$ cat src/rtl/axil_arb_pkg.sv
// Shared types and helpers for the AXI4-Lite round-robin master arbiter.
// Holds the FSM state type, AXI response codes and a reference grant function.
package axil_arb_pkg;

  typedef enum logic [2:0] {
    IDLE,
    WR_ADDR,
    WR_RESP,
    RD_ADDR,
    RD_DATA,
    RSP
  } state_t;

  localparam logic [1:0] RESP_OKAY   = 2'b00;
  localparam logic [1:0] RESP_EXOKAY = 2'b01;
  localparam logic [1:0] RESP_SLVERR = 2'b10;
  localparam logic [1:0] RESP_DECERR = 2'b11;

  // Nearest asserted requester after last, wrapping mod n (n <= 8).
  function automatic logic [2:0] rr_next(
    input logic [7:0] req,
    input logic [2:0] last,
    input int         n
  );
    logic [2:0] g;
    g = last;
    for (int i = n; i >= 1; i--) begin
      int idx;
      idx = (int'(last) + i) % n;
      if (req[idx[2:0]]) g = idx[2:0];
    end
    return g;
  endfunction

endpackage

$ cat src/rtl/axil_rr_master_arbiter_rr_grant.sv
// Round-robin grant: rotate so last+1 sits at bit 0, priority-encode,
// then rotate the winning offset back into a requester index.
module rr_grant #(
  parameter int N_REQ = 4,
  parameter int IDX_W = $clog2(N_REQ)
) (
  input  logic [N_REQ-1:0] req,
  input  logic [IDX_W-1:0] last,
  output logic [IDX_W-1:0] grant_idx,
  output logic             grant_valid
);

  logic [2*N_REQ-1:0] dbl;
  logic [N_REQ-1:0]   rot;
  logic               hit;
  int                 off;
  int                 pos;

  always_comb begin
    dbl = {req, req};
    rot = N_REQ'(dbl >> (int'(last) + 1));
    off = 0;
    hit = 1'b0;
    for (int j = 0; j < N_REQ; j++) begin
      if (!hit && rot[j]) begin
        off = j;
        hit = 1'b1;
      end
    end
    pos = int'(last) + 1 + off;
    if (pos >= N_REQ) pos = pos - N_REQ;
    grant_idx   = IDX_W'(pos);
    grant_valid = hit;
  end

endmodule

$ cat src/rtl/axil_rr_master_arbiter.sv
// Shares one AXI4-Lite master port among N_REQ single-beat requesters,
// one transaction in flight, responses routed back to the granted requester.
module axil_rr_master_arbiter
  import axil_arb_pkg::*;
#(
  parameter int N_REQ  = 4,
  parameter int ADDR_W = 32,
  parameter int DATA_W = 32
) (
  input  logic                         ACLK,
  input  logic                         ARESET,
  input  logic [N_REQ-1:0]             req_valid,
  output logic [N_REQ-1:0]             req_ready,
  input  logic [N_REQ-1:0]             req_we,
  input  logic [N_REQ*ADDR_W-1:0]      req_addr,
  input  logic [N_REQ*DATA_W-1:0]      req_wdata,
  input  logic [N_REQ*(DATA_W/8)-1:0]  req_wstrb,
  output logic [N_REQ-1:0]             rsp_valid,
  output logic [DATA_W-1:0]            rsp_rdata,
  output logic [1:0]                   rsp_resp,
  output logic                         busy,
  output logic [15:0]                  txn_count,
  output logic [ADDR_W-1:0]            M_AXI_AWADDR,
  output logic [2:0]                   M_AXI_AWPROT,
  output logic                         M_AXI_AWVALID,
  input  logic                         M_AXI_AWREADY,
  output logic [DATA_W-1:0]            M_AXI_WDATA,
  output logic [DATA_W/8-1:0]          M_AXI_WSTRB,
  output logic                         M_AXI_WVALID,
  input  logic                         M_AXI_WREADY,
  input  logic [1:0]                   M_AXI_BRESP,
  input  logic                         M_AXI_BVALID,
  output logic                         M_AXI_BREADY,
  output logic [ADDR_W-1:0]            M_AXI_ARADDR,
  output logic [2:0]                   M_AXI_ARPROT,
  output logic                         M_AXI_ARVALID,
  input  logic                         M_AXI_ARREADY,
  input  logic [DATA_W-1:0]            M_AXI_RDATA,
  input  logic [1:0]                   M_AXI_RRESP,
  input  logic                         M_AXI_RVALID,
  output logic                         M_AXI_RREADY
);

  localparam int STRB_W = DATA_W / 8;
  localparam int IDX_W  = $clog2(N_REQ);

  state_t              state_q, state_d;
  logic [IDX_W-1:0]    last_q, last_d;
  logic [IDX_W-1:0]    gnt_q, gnt_d;
  logic [ADDR_W-1:0]   addr_q, addr_d;
  logic [DATA_W-1:0]   wdata_q, wdata_d;
  logic [STRB_W-1:0]   wstrb_q, wstrb_d;
  logic                aw_done_q, aw_done_d;
  logic                w_done_q, w_done_d;
  logic [DATA_W-1:0]   rdata_q, rdata_d;
  logic [1:0]          resp_q, resp_d;
  logic [15:0]         txn_q, txn_d;

  logic [IDX_W-1:0]    g_idx;
  logic                g_vld;
  int                  gi;

  rr_grant #(
    .N_REQ (N_REQ),
    .IDX_W (IDX_W)
  ) u_rr_grant (
    .req         (req_valid),
    .last        (last_q),
    .grant_idx   (g_idx),
    .grant_valid (g_vld)
  );

  always_comb begin
    state_d       = state_q;
    last_d        = last_q;
    gnt_d         = gnt_q;
    addr_d        = addr_q;
    wdata_d       = wdata_q;
    wstrb_d       = wstrb_q;
    aw_done_d     = aw_done_q;
    w_done_d      = w_done_q;
    rdata_d       = rdata_q;
    resp_d        = resp_q;
    txn_d         = txn_q;
    gi            = int'(g_idx);
    req_ready     = '0;
    rsp_valid     = '0;
    rsp_rdata     = '0;
    rsp_resp      = RESP_OKAY;
    M_AXI_AWVALID = 1'b0;
    M_AXI_WVALID  = 1'b0;
    M_AXI_BREADY  = 1'b0;
    M_AXI_ARVALID = 1'b0;
    M_AXI_RREADY  = 1'b0;

    unique case (state_q)
      IDLE: begin
        if (g_vld) begin
          req_ready[g_idx] = 1'b1;
          addr_d    = req_addr[gi*ADDR_W +: ADDR_W];
          wdata_d   = req_wdata[gi*DATA_W +: DATA_W];
          wstrb_d   = req_wstrb[gi*STRB_W +: STRB_W];
          last_d    = g_idx;
          gnt_d     = g_idx;
          aw_done_d = 1'b0;
          w_done_d  = 1'b0;
          state_d   = req_we[g_idx] ? WR_ADDR : RD_ADDR;
        end
      end
      WR_ADDR: begin
        // AW and W complete independently; either may be accepted first.
        M_AXI_AWVALID = !aw_done_q;
        M_AXI_WVALID  = !w_done_q;
        aw_done_d     = aw_done_q | M_AXI_AWREADY;
        w_done_d      = w_done_q | M_AXI_WREADY;
        if (aw_done_d && w_done_d) state_d = WR_RESP;
      end
      WR_RESP: begin
        M_AXI_BREADY = 1'b1;
        if (M_AXI_BVALID) begin
          resp_d  = M_AXI_BRESP;
          rdata_d = '0;
          state_d = RSP;
        end
      end
      RD_ADDR: begin
        M_AXI_ARVALID = 1'b1;
        if (M_AXI_ARREADY) state_d = RD_DATA;
      end
      RD_DATA: begin
        M_AXI_RREADY = 1'b1;
        if (M_AXI_RVALID) begin
          rdata_d = M_AXI_RDATA;
          resp_d  = M_AXI_RRESP;
          state_d = RSP;
        end
      end
      RSP: begin
        rsp_valid[gnt_q] = 1'b1;
        rsp_rdata = rdata_q;
        rsp_resp  = resp_q;
        txn_d     = txn_q + 16'd1;
        state_d   = IDLE;
      end
      default: state_d = IDLE;
    endcase
  end

  always_ff @(posedge ACLK) begin
    if (ARESET) begin
      state_q   <= IDLE;
      last_q    <= IDX_W'(N_REQ - 1);
      gnt_q     <= '0;
      addr_q    <= '0;
      wdata_q   <= '0;
      wstrb_q   <= '0;
      aw_done_q <= 1'b0;
      w_done_q  <= 1'b0;
      rdata_q   <= '0;
      resp_q    <= RESP_OKAY;
      txn_q     <= '0;
    end else begin
      state_q   <= state_d;
      last_q    <= last_d;
      gnt_q     <= gnt_d;
      addr_q    <= addr_d;
      wdata_q   <= wdata_d;
      wstrb_q   <= wstrb_d;
      aw_done_q <= aw_done_d;
      w_done_q  <= w_done_d;
      rdata_q   <= rdata_d;
      resp_q    <= resp_d;
      txn_q     <= txn_d;
    end
  end

  assign busy         = (state_q != IDLE);
  assign txn_count    = txn_q;
  assign M_AXI_AWADDR = addr_q;
  assign M_AXI_ARADDR = addr_q;
  assign M_AXI_WDATA  = wdata_q;
  assign M_AXI_WSTRB  = wstrb_q;
  assign M_AXI_AWPROT = 3'b000;
  assign M_AXI_ARPROT = 3'b000;

endmodule

$ cat config.mk
export PLATFORM = asap7
export DESIGN_NAME = axil_rr_master_arbiter
export DESIGN_NICKNAME = d
export VERILOG_FILES = /design/src/rtl/axil_arb_pkg.sv /design/src/rtl/axil_rr_master_arbiter_rr_grant.sv /design/src/rtl/axil_rr_master_arbiter.sv
export SDC_FILE = /design/constraint.sdc
export NUM_CORES = 1
export LEC_CHECK = 0
export ABC_AREA = 1
export BUFFER_PORTS_ARGS = -buffer_cell BUFx2_ASAP7_75t_R
export CAP_MARGIN = 5
export CORE_MARGIN = 1.5
export CORE_UTILIZATION = 25
export CORNER = WC
export CTS_CLUSTER_DIAMETER = 10
export DETAILED_ROUTE_END_ITERATION = 12
export PLACE_DENSITY = 0.53
export REMOVE_ABC_BUFFERS = 1
export SYNTH_ARGS = -nofsm -noshare
export SYNTH_HDL_FRONTEND = slang
export SYNTH_SLANG_ARGS = --single-unit
$ cat constraint.sdc
# times in ps, capacitances in fF
create_clock -name ACLK -period 1300 [get_ports ACLK]
set_input_delay 195 -clock ACLK [delete_from_list [all_inputs] [get_ports ACLK]]
set_output_delay 195 -clock ACLK [all_outputs]
set_load 0.5 [all_outputs]
# Word-level counts from Yosys, hierarchy flattened
# Index checks and enable logic that the tools add are counted.
totals:
  latchBits: 0
  output_inout_bits: 170
  input_bits: 323
  mem_count: 0
  ff_bits: 127
  ram_bits: 0
  romBits: 0
classes:
  reduce_logical: 19
  shift: 4
  n_div: 0
  order_cmp: 5
  bitwise_logic: 2
  n_mux: 40
  eq_ne: 10
  n_mul: 0
  n_addsub: 4
ops:
  columns: ["operator", "count"]
  rows:
  - ["indexed part select 128 x 8 -> 32 bit", 2]
  - ["2-to-1 mux 32 bit", 3]
  - ["one-hot mux 32 bit (2 select lines)", 1]
  - ["greater-or-equal comparator 32 x 4 -> 1 bit (second input constant)", 1]
  - ["adder 16 x 1 -> 16 bit (second input constant)", 1]
  - ["indexed part select 16 x 5 -> 4 bit", 1]
  - ["2-to-1 mux 3 bit", 5]
  - ["one-hot mux 3 bit (5 select lines)", 1]
  - ["2-to-1 mux 1 bit", 14]
  - ["2-to-1 mux 2 bit", 7]
  - ["2-to-1 mux 4 bit", 3]
  - ["inequality test 2 bit (second input constant)", 5]
  - ["right shift 8 x 3 -> 4 bit", 1]
  - ["== test 3 x 2 -> 1 bit (second input constant)", 2]
  - ["== test 3 bit (second input constant)", 2]
  - ["logical AND 1 bit", 6]
  - ["less-than comparator 2 x 3 -> 1 bit (second input constant)", 2]
  - ["logical NOT 1 bit", 5]
  - ["AND reduction 5 bit", 1]
  - ["adder 3 x 2 -> 4 bit", 1]
  - ["demux 1 bit (select 2 bit)", 2]
  - ["greater-or-equal comparator 2 x 1 -> 1 bit (second input constant)", 2]
  - ["one-hot mux 1 bit (2 select lines)", 2]
  - ["one-hot mux 2 bit (2 select lines)", 1]
  - ["10 further kinds", 13]

# Longest topological paths before layout
depth:
  depth_word: 21
  depth_mapped: 16
  ltp_nobuf: 12

# Modules after synthesis
# Synthesis repeated with hierarchy kept, for this count alone.
hier_totals:
  cells_unflattened: 1176
  hier_area_um2: 133.611
modules_own_cells:
  columns: ["mod", "area_per_inst_um2", "seq_area_each_um2", "instances", "cells_per_inst"]
  rows:
  - ["axil_rr_master_arbiter", 126.861, 37.033, 1, 1112]
  - ["rr_grant", 6.751, 0.000, 1, 64]

# Worst setup path before layout
# OpenSTA, ideal clock, no wires.
synth_timing:
  path_type: "in2out"
  startpoint: "in req_valid[2]"
  endpoint: "out req_ready[2]"
  path_slack_ps: 512.4
  n_path_buf: 1
  t_arrival_ps: 592.6
  path_stages: 11
  cell_sequence: "NAND2x1 INVx1 OAI21x1 NAND2x2 AOI21x1 OAI21x1 OAI21x1 NAND2x1 NOR2x2 BUFx3 AND2x2"
synth_between:
  elab_chain_cells: 20
  word_cells_on_any_way: 25
  classes_between: "add/sub (2); order compare (3); shift (1); mux (12); reduce/logical (7)"
synth_rtl:
  columns: ["element", "line", "text"]
  rows:
  - ["start, declared", "axil_rr_master_arbiter.sv:12", "input logic [N_REQ-1:0] req_valid,"]
  - ["right shift 8 x 3 -> 4 bit *", "axil_rr_master_arbiter_rr_grant.sv:21", "rot = N_REQ'(dbl >> (int'(last) + 1));"]
  - ["2-to-1 mux 1 bit", "axil_rr_master_arbiter_rr_grant.sv:25", "if (!hit && rot[j]) begin"]
  - ["logical NOT 1 bit", "axil_rr_master_arbiter_rr_grant.sv:25", null]
  - ["logical AND 1 bit", "axil_rr_master_arbiter_rr_grant.sv:25", null]
  - ["2-to-1 mux 1 bit", "axil_rr_master_arbiter_rr_grant.sv:25", null]
  - ["logical NOT 1 bit", "axil_rr_master_arbiter_rr_grant.sv:25", null]
  - ["logical AND 1 bit", "axil_rr_master_arbiter_rr_grant.sv:25", null]
  - ["2-to-1 mux 1 bit", "axil_rr_master_arbiter_rr_grant.sv:25", null]
  - ["[... 4 more ...]", null, null]
  - ["greater-or-equal comparator 32 x 4 -> 1 bit / subtractor 2 x 1 -> 2 bit (equally long branches)", "axil_rr_master_arbiter_rr_grant.sv:31", "if (pos >= N_REQ) pos = pos - N_REQ;"]
  - ["2-to-1 mux 2 bit", "axil_rr_master_arbiter_rr_grant.sv:31", null]
  - ["less-than comparator 2 x 3 -> 1 bit (not written as such) / greater-or-equal comparator 2 x 1 -> 1 bit (equally long branches)", "axil_rr_master_arbiter.sv:99", "req_ready[g_idx] = 1'b1;"]
  - ["logical AND 1 bit (not written as such)", "axil_rr_master_arbiter.sv:99", null]
  - ["2-to-1 mux 1 bit (not written as such)", "axil_rr_master_arbiter.sv:99", null]
  - ["demux 1 bit (select 2 bit)", "axil_rr_master_arbiter.sv:99", null]
  - ["2-to-1 mux 4 bit *", "axil_rr_master_arbiter.sv:98", "if (g_vld) begin"]
  - ["2-to-1 mux 4 bit *", "axil_rr_master_arbiter.sv:96", "unique case (state_q)"]
  - ["end, declared", "axil_rr_master_arbiter.sv:13", "output logic [N_REQ-1:0] req_ready,"]
# Every way passes the cells marked *; elsewhere a longest branch is shown, timed or not.

# Final worst setup path
layout_timing:
  startpoint: "reg last_q[0]"
  endpoint: "out req_ready[0]"
layout_between:
  elab_chain_cells: 21
  word_cells_on_any_way: 26
  classes_between: "add/sub (3); order compare (3); shift (1); mux (12); reduce/logical (7)"
layout_rtl:
  columns: ["element", "line", "text"]
  rows:
  - ["start, declared", "axil_rr_master_arbiter.sv:48", "logic [IDX_W-1:0] last_q, last_d;"]
  - ["start signal, assigned", "axil_rr_master_arbiter.sv:152", "last_q <= IDX_W'(N_REQ - 1);"]
  - ["start signal, assigned", "axil_rr_master_arbiter.sv:164", "last_q <= last_d;"]
  - ["adder 2 x 1 -> 3 bit *", "axil_rr_master_arbiter_rr_grant.sv:21, axil_rr_master_arbiter_rr_grant.sv:30", null]
  - ["right shift 8 x 3 -> 4 bit", "axil_rr_master_arbiter_rr_grant.sv:21", null]
  - ["2-to-1 mux 1 bit", "axil_rr_master_arbiter_rr_grant.sv:25", null]
  - ["logical NOT 1 bit", "axil_rr_master_arbiter_rr_grant.sv:25", null]
  - ["logical AND 1 bit", "axil_rr_master_arbiter_rr_grant.sv:25", null]
  - ["2-to-1 mux 1 bit", "axil_rr_master_arbiter_rr_grant.sv:25", null]
  - ["logical NOT 1 bit", "axil_rr_master_arbiter_rr_grant.sv:25", null]
  - ["logical AND 1 bit", "axil_rr_master_arbiter_rr_grant.sv:25", null]
  - ["[... 5 more ...]", null, null]
  - ["greater-or-equal comparator 32 x 4 -> 1 bit / subtractor 2 x 1 -> 2 bit (equally long branches)", "axil_rr_master_arbiter_rr_grant.sv:31", null]
  - ["2-to-1 mux 2 bit", "axil_rr_master_arbiter_rr_grant.sv:31", null]
  - ["less-than comparator 2 x 3 -> 1 bit (not written as such) / greater-or-equal comparator 2 x 1 -> 1 bit (equally long branches)", "axil_rr_master_arbiter.sv:99", null]
  - ["logical AND 1 bit (not written as such)", "axil_rr_master_arbiter.sv:99", null]
  - ["2-to-1 mux 1 bit (not written as such)", "axil_rr_master_arbiter.sv:99", null]
  - ["demux 1 bit (select 2 bit)", "axil_rr_master_arbiter.sv:99", null]
  - ["2-to-1 mux 4 bit *", "axil_rr_master_arbiter.sv:98", null]
  - ["2-to-1 mux 4 bit *", "axil_rr_master_arbiter.sv:96", null]
# Marked as above.

==> results.py <==
metrics = {
    "grt": {
        "grt-ovfl-total": 0,
        "gr-usage-all-layers": 0.0748,
        "grt_max_degree": 65,
        "grt_pass1_wl_um": 6720,
        "grt_pass1_vias": 11900,
    },
    "timing": {
        "holdWs_ps": 97.6,
        "worstMarginPinSlew_ps": 257,
        "setup_viol": 0,
        "hold_violations": 0,
        "min_period_ps": 1114,
        "rsz0062_at_grt": "false",
        "max_freq_mhz": 898,
        "slew_headroom": 0.196,
        "skew_ps": 13.8,
        "final.period_utilization": 0.857,
        "tns_ps": 0,
        "final_max_slew_viol_count": 0,
        "setup_slack_ps": 186,
    },
    "power_and_ir_drop": {
        "pwr-share-seq": 0.204,
        "comb_power_share": 0.631,
        "pwr-share-clk": 0.164,
        "total_power_mw": 0.831,
        "ir_drop_v": 0.00132,
        "swShare": 0.457,
        "p_int_mw": 0.449,
        "leakagePower_nw": 2220,
        "p_switching_mw": 0.380,
        "powerDensity_mw_per_mm2": 4650,
    },
    "setup_path": {
        "crit_fanout": 28,
        "crit_arrival_ps": 919,
        "slowest_stage": "DFFHQNx1",
        "cpPeakStageDelay_ps": 164,
        "path_cells": "NAND2x1, INVx1, OAI21x1, NAND2x2, AOI21x1, OAI21x1, NAND2x2, INVx4, OA211x2, BUFx2",
        "critical_path_class": "reg -> out",
        "crit_required_ps": 1105,
        "critical-path-top-delay-family": "simple AND/OR/NAND/NOR gates",
        "start_kind": "register",
        "worst-path-buf-inv": 3,
        "endpoint_kind": "output pin",
    },
    "logic_synthesis": {
        "yosys.area_share.simple": 0.237,
        "ys_seq_area_frac": 0.261,
        "synth_area_um2": 142,
        "ys_ff_latch": 127,
        "synthCells": 1332,
        "synth_comb_area_leader": "compound AO/OA/AOI/OAI gates",
        "yosys_warnings": 1,
        "synth_area_per_cell_um2": 0.107,
        "synth_fa_ha_area_frac": 0,
        "synth-compound-area-share": 0.340,
        "synth-xor-area-share": 0.00452,
        "ys_types": 28,
    },
    "floorplanning": {
        "core_area_um2": 559,
        "dieArea_um2": 720,
        "pin_count": 493,
        "initial_core_util": 0.254,
        "die_y_um": 26.8,
        "rows": 87,
        "die_x_um": 26.8,
    },
    "clock_network": {
        "cts_root_buf": "BUFx8",
        "cts_resized": 0,
        "postCtsSetupBuffers": 0,
        "cts_buffers": 17,
        "max-clock-path-buffers": 2,
        "path_clk_slew_ps": 19,
        "htreeDepth": 4,
        "cts_tree": "built",
        "cts.sinks": 127,
        "clock_latency_ps": 122,
        "ctsHoldBuffers": 0,
    },
    "job": {
        "drv_cap": 0,
    },
    "finish": {
        "layout.cells.non_filler": 1884,
        "nFillCells": 2776,
        "fin_area_um2": 179,
        "syn2layout_area_growth_pct": 26.0,
        "layout-drive-gt1-share": 0.403,
        "layout.core_utilization": 0.320,
        "antenna_cells": 0,
        "mostFrequentLayoutCells": "495 x BUFx2, 210 x INVx1, 173 x NAND2x1",
        "final_common_cell": "BUFx2",
        "nets": 2021,
    },
    "detailed_routing": {
        "drt_iter0_drc": 162,
        "vias_per_cell": 6.37,
        "vias": 12000,
        "wl_per_cell_um": 2.38,
        "drc_errors": 0,
        "drt_wl_total_um": 4480,
        "drtAntennaViolNets": 0,
        "first_pass_iters": 4,
    },
    "placed_design": {
        "pre_cts_ws_ps": 270,
        "dp_hpwl_um": 3580,
        "io_buffers": 486,
        "gp_congestion": 0.560,
        "placed_area_um2": 172,
        "place_inst": 1853,
    },
    "min_path": {
        "hold_class": "reg -> reg",
    },
    "status": {
        "outcome": "completed",
    },
}
state kept, by name (all words and copies together) (netlist names):
name and flops:
M_AXI_ARADDR 32, M_AXI_WDATA 32, rdata_q 32, txn_count 16, M_AXI_WSTRB 4, state_q 3
gnt_q 2, last_q 2, resp_q 2, aw_done_q 1, w_done_q 1
cells by family after synthesis:
| logic type | after synthesis |
|---|---|
| simple gates | 376 |
| other cells | 1 |
| xor+xnor | 4 |
| flops | 127 |
| compound gates | 447 |
| buf+inv | 377 |
power by group through the flow:
| stage | sequential [mW] | clock (mW) | combinational, mW |
|---|---|---|---|
| after floorplan | 0.170 | 0 | 0.488 |
| after global placement | 0.173 | 0 | 0.530 |
| after detailed placement | 0.173 | 0 | 0.534 |
| after CTS | 0.170 | 0.139 | 0.535 |
| after global routing | 0.172 | 0.143 | 0.562 |
| final | 0.170 | 0.137 | 0.525 |
Yosys cell counts (all sizes together):
| cell | n | area [um^2] |
|---|---|---|
| OAI21 | 105 | 12.2 |
| AND2 | 74 | 6.47 |
| INV | 216 | 9.58 |
| AOI21 | 156 | 18.2 |
| OR4 | 3 | 0.306 |
| NOR2 | 68 | 6.12 |
| NAND2 | 176 | 15.6 |
| AND3 | 41 | 3.59 |
| TIELO | 1 | 0.0437 |
| NAND3 | 2 | 0.321 |
| OR3 | 5 | 0.437 |
| AND4 | 4 | 0.408 |
| DFFHQN | 127 | 37.0 |
| OA21 | 32 | 3.27 |
| AO21 | 120 | 10.5 |
| AOI211 | 1 | 0.175 |
| XOR2 | 4 | 0.642 |
| OA211 | 33 | 3.85 |
| NOR3 | 3 | 0.481 |
| BUF | 161 | 12.7 |
tightest hold or removal path, cell delays in order, from the launching register on:
cell and delay (ps):
DFFHQNx1 79, NAND2x1 16, AND3x1 22
final cells by class:
cell class | count | area, um^2 | share of cell area
Timing Repair Buffer | 503 | 36.9 | 0.206
Multi-Input combinational cell | 827 | 82.6 | 0.462
Clock inverter | 8 | 0.802 | 0.00448
Clock buffer | 23 | 6.63 | 0.0371
Tap cell | 174 | 5.07 | 0.0284
Tie cell | 6 | 0.262 | 0.00147
Inverter | 216 | 9.62 | 0.0538
Sequential cell | 127 | 37.0 | 0.207
layer usage:
layer  GRT usage  share of wire  vias up  wire length (um)
M1             -              -     4900                 -
M3         0.128           0.41      729              1830
M2         0.148           0.37     6056              1660
M7             0              0        -                 0
M4        0.0438           0.11      309               506
M5        0.0527           0.11        0               481
M6             0              0        0                 0
worst paths after layout:
path | start | endpoint | slack [ps] | depth (start not counted)
worst max-delay path | last_q[0]$_SDFFE_PP1P_ | req_ready[0] | 186 | 10
worst min-delay path | txn_count[2]$_SDFFE_PP0P_ | txn_count[2]$_SDFFE_PP0P_ | 98 | 2
worst max register to register | last_q[0]$_SDFFE_PP1P_ | M_AXI_WDATA[20]$_SDFFE_PP0P_ | 390 | 13
worst min register to register | txn_count[2]$_SDFFE_PP0P_ | txn_count[2]$_SDFFE_PP0P_ | 98 | 2
Note: power is estimated with default switching activity, not from simulation.
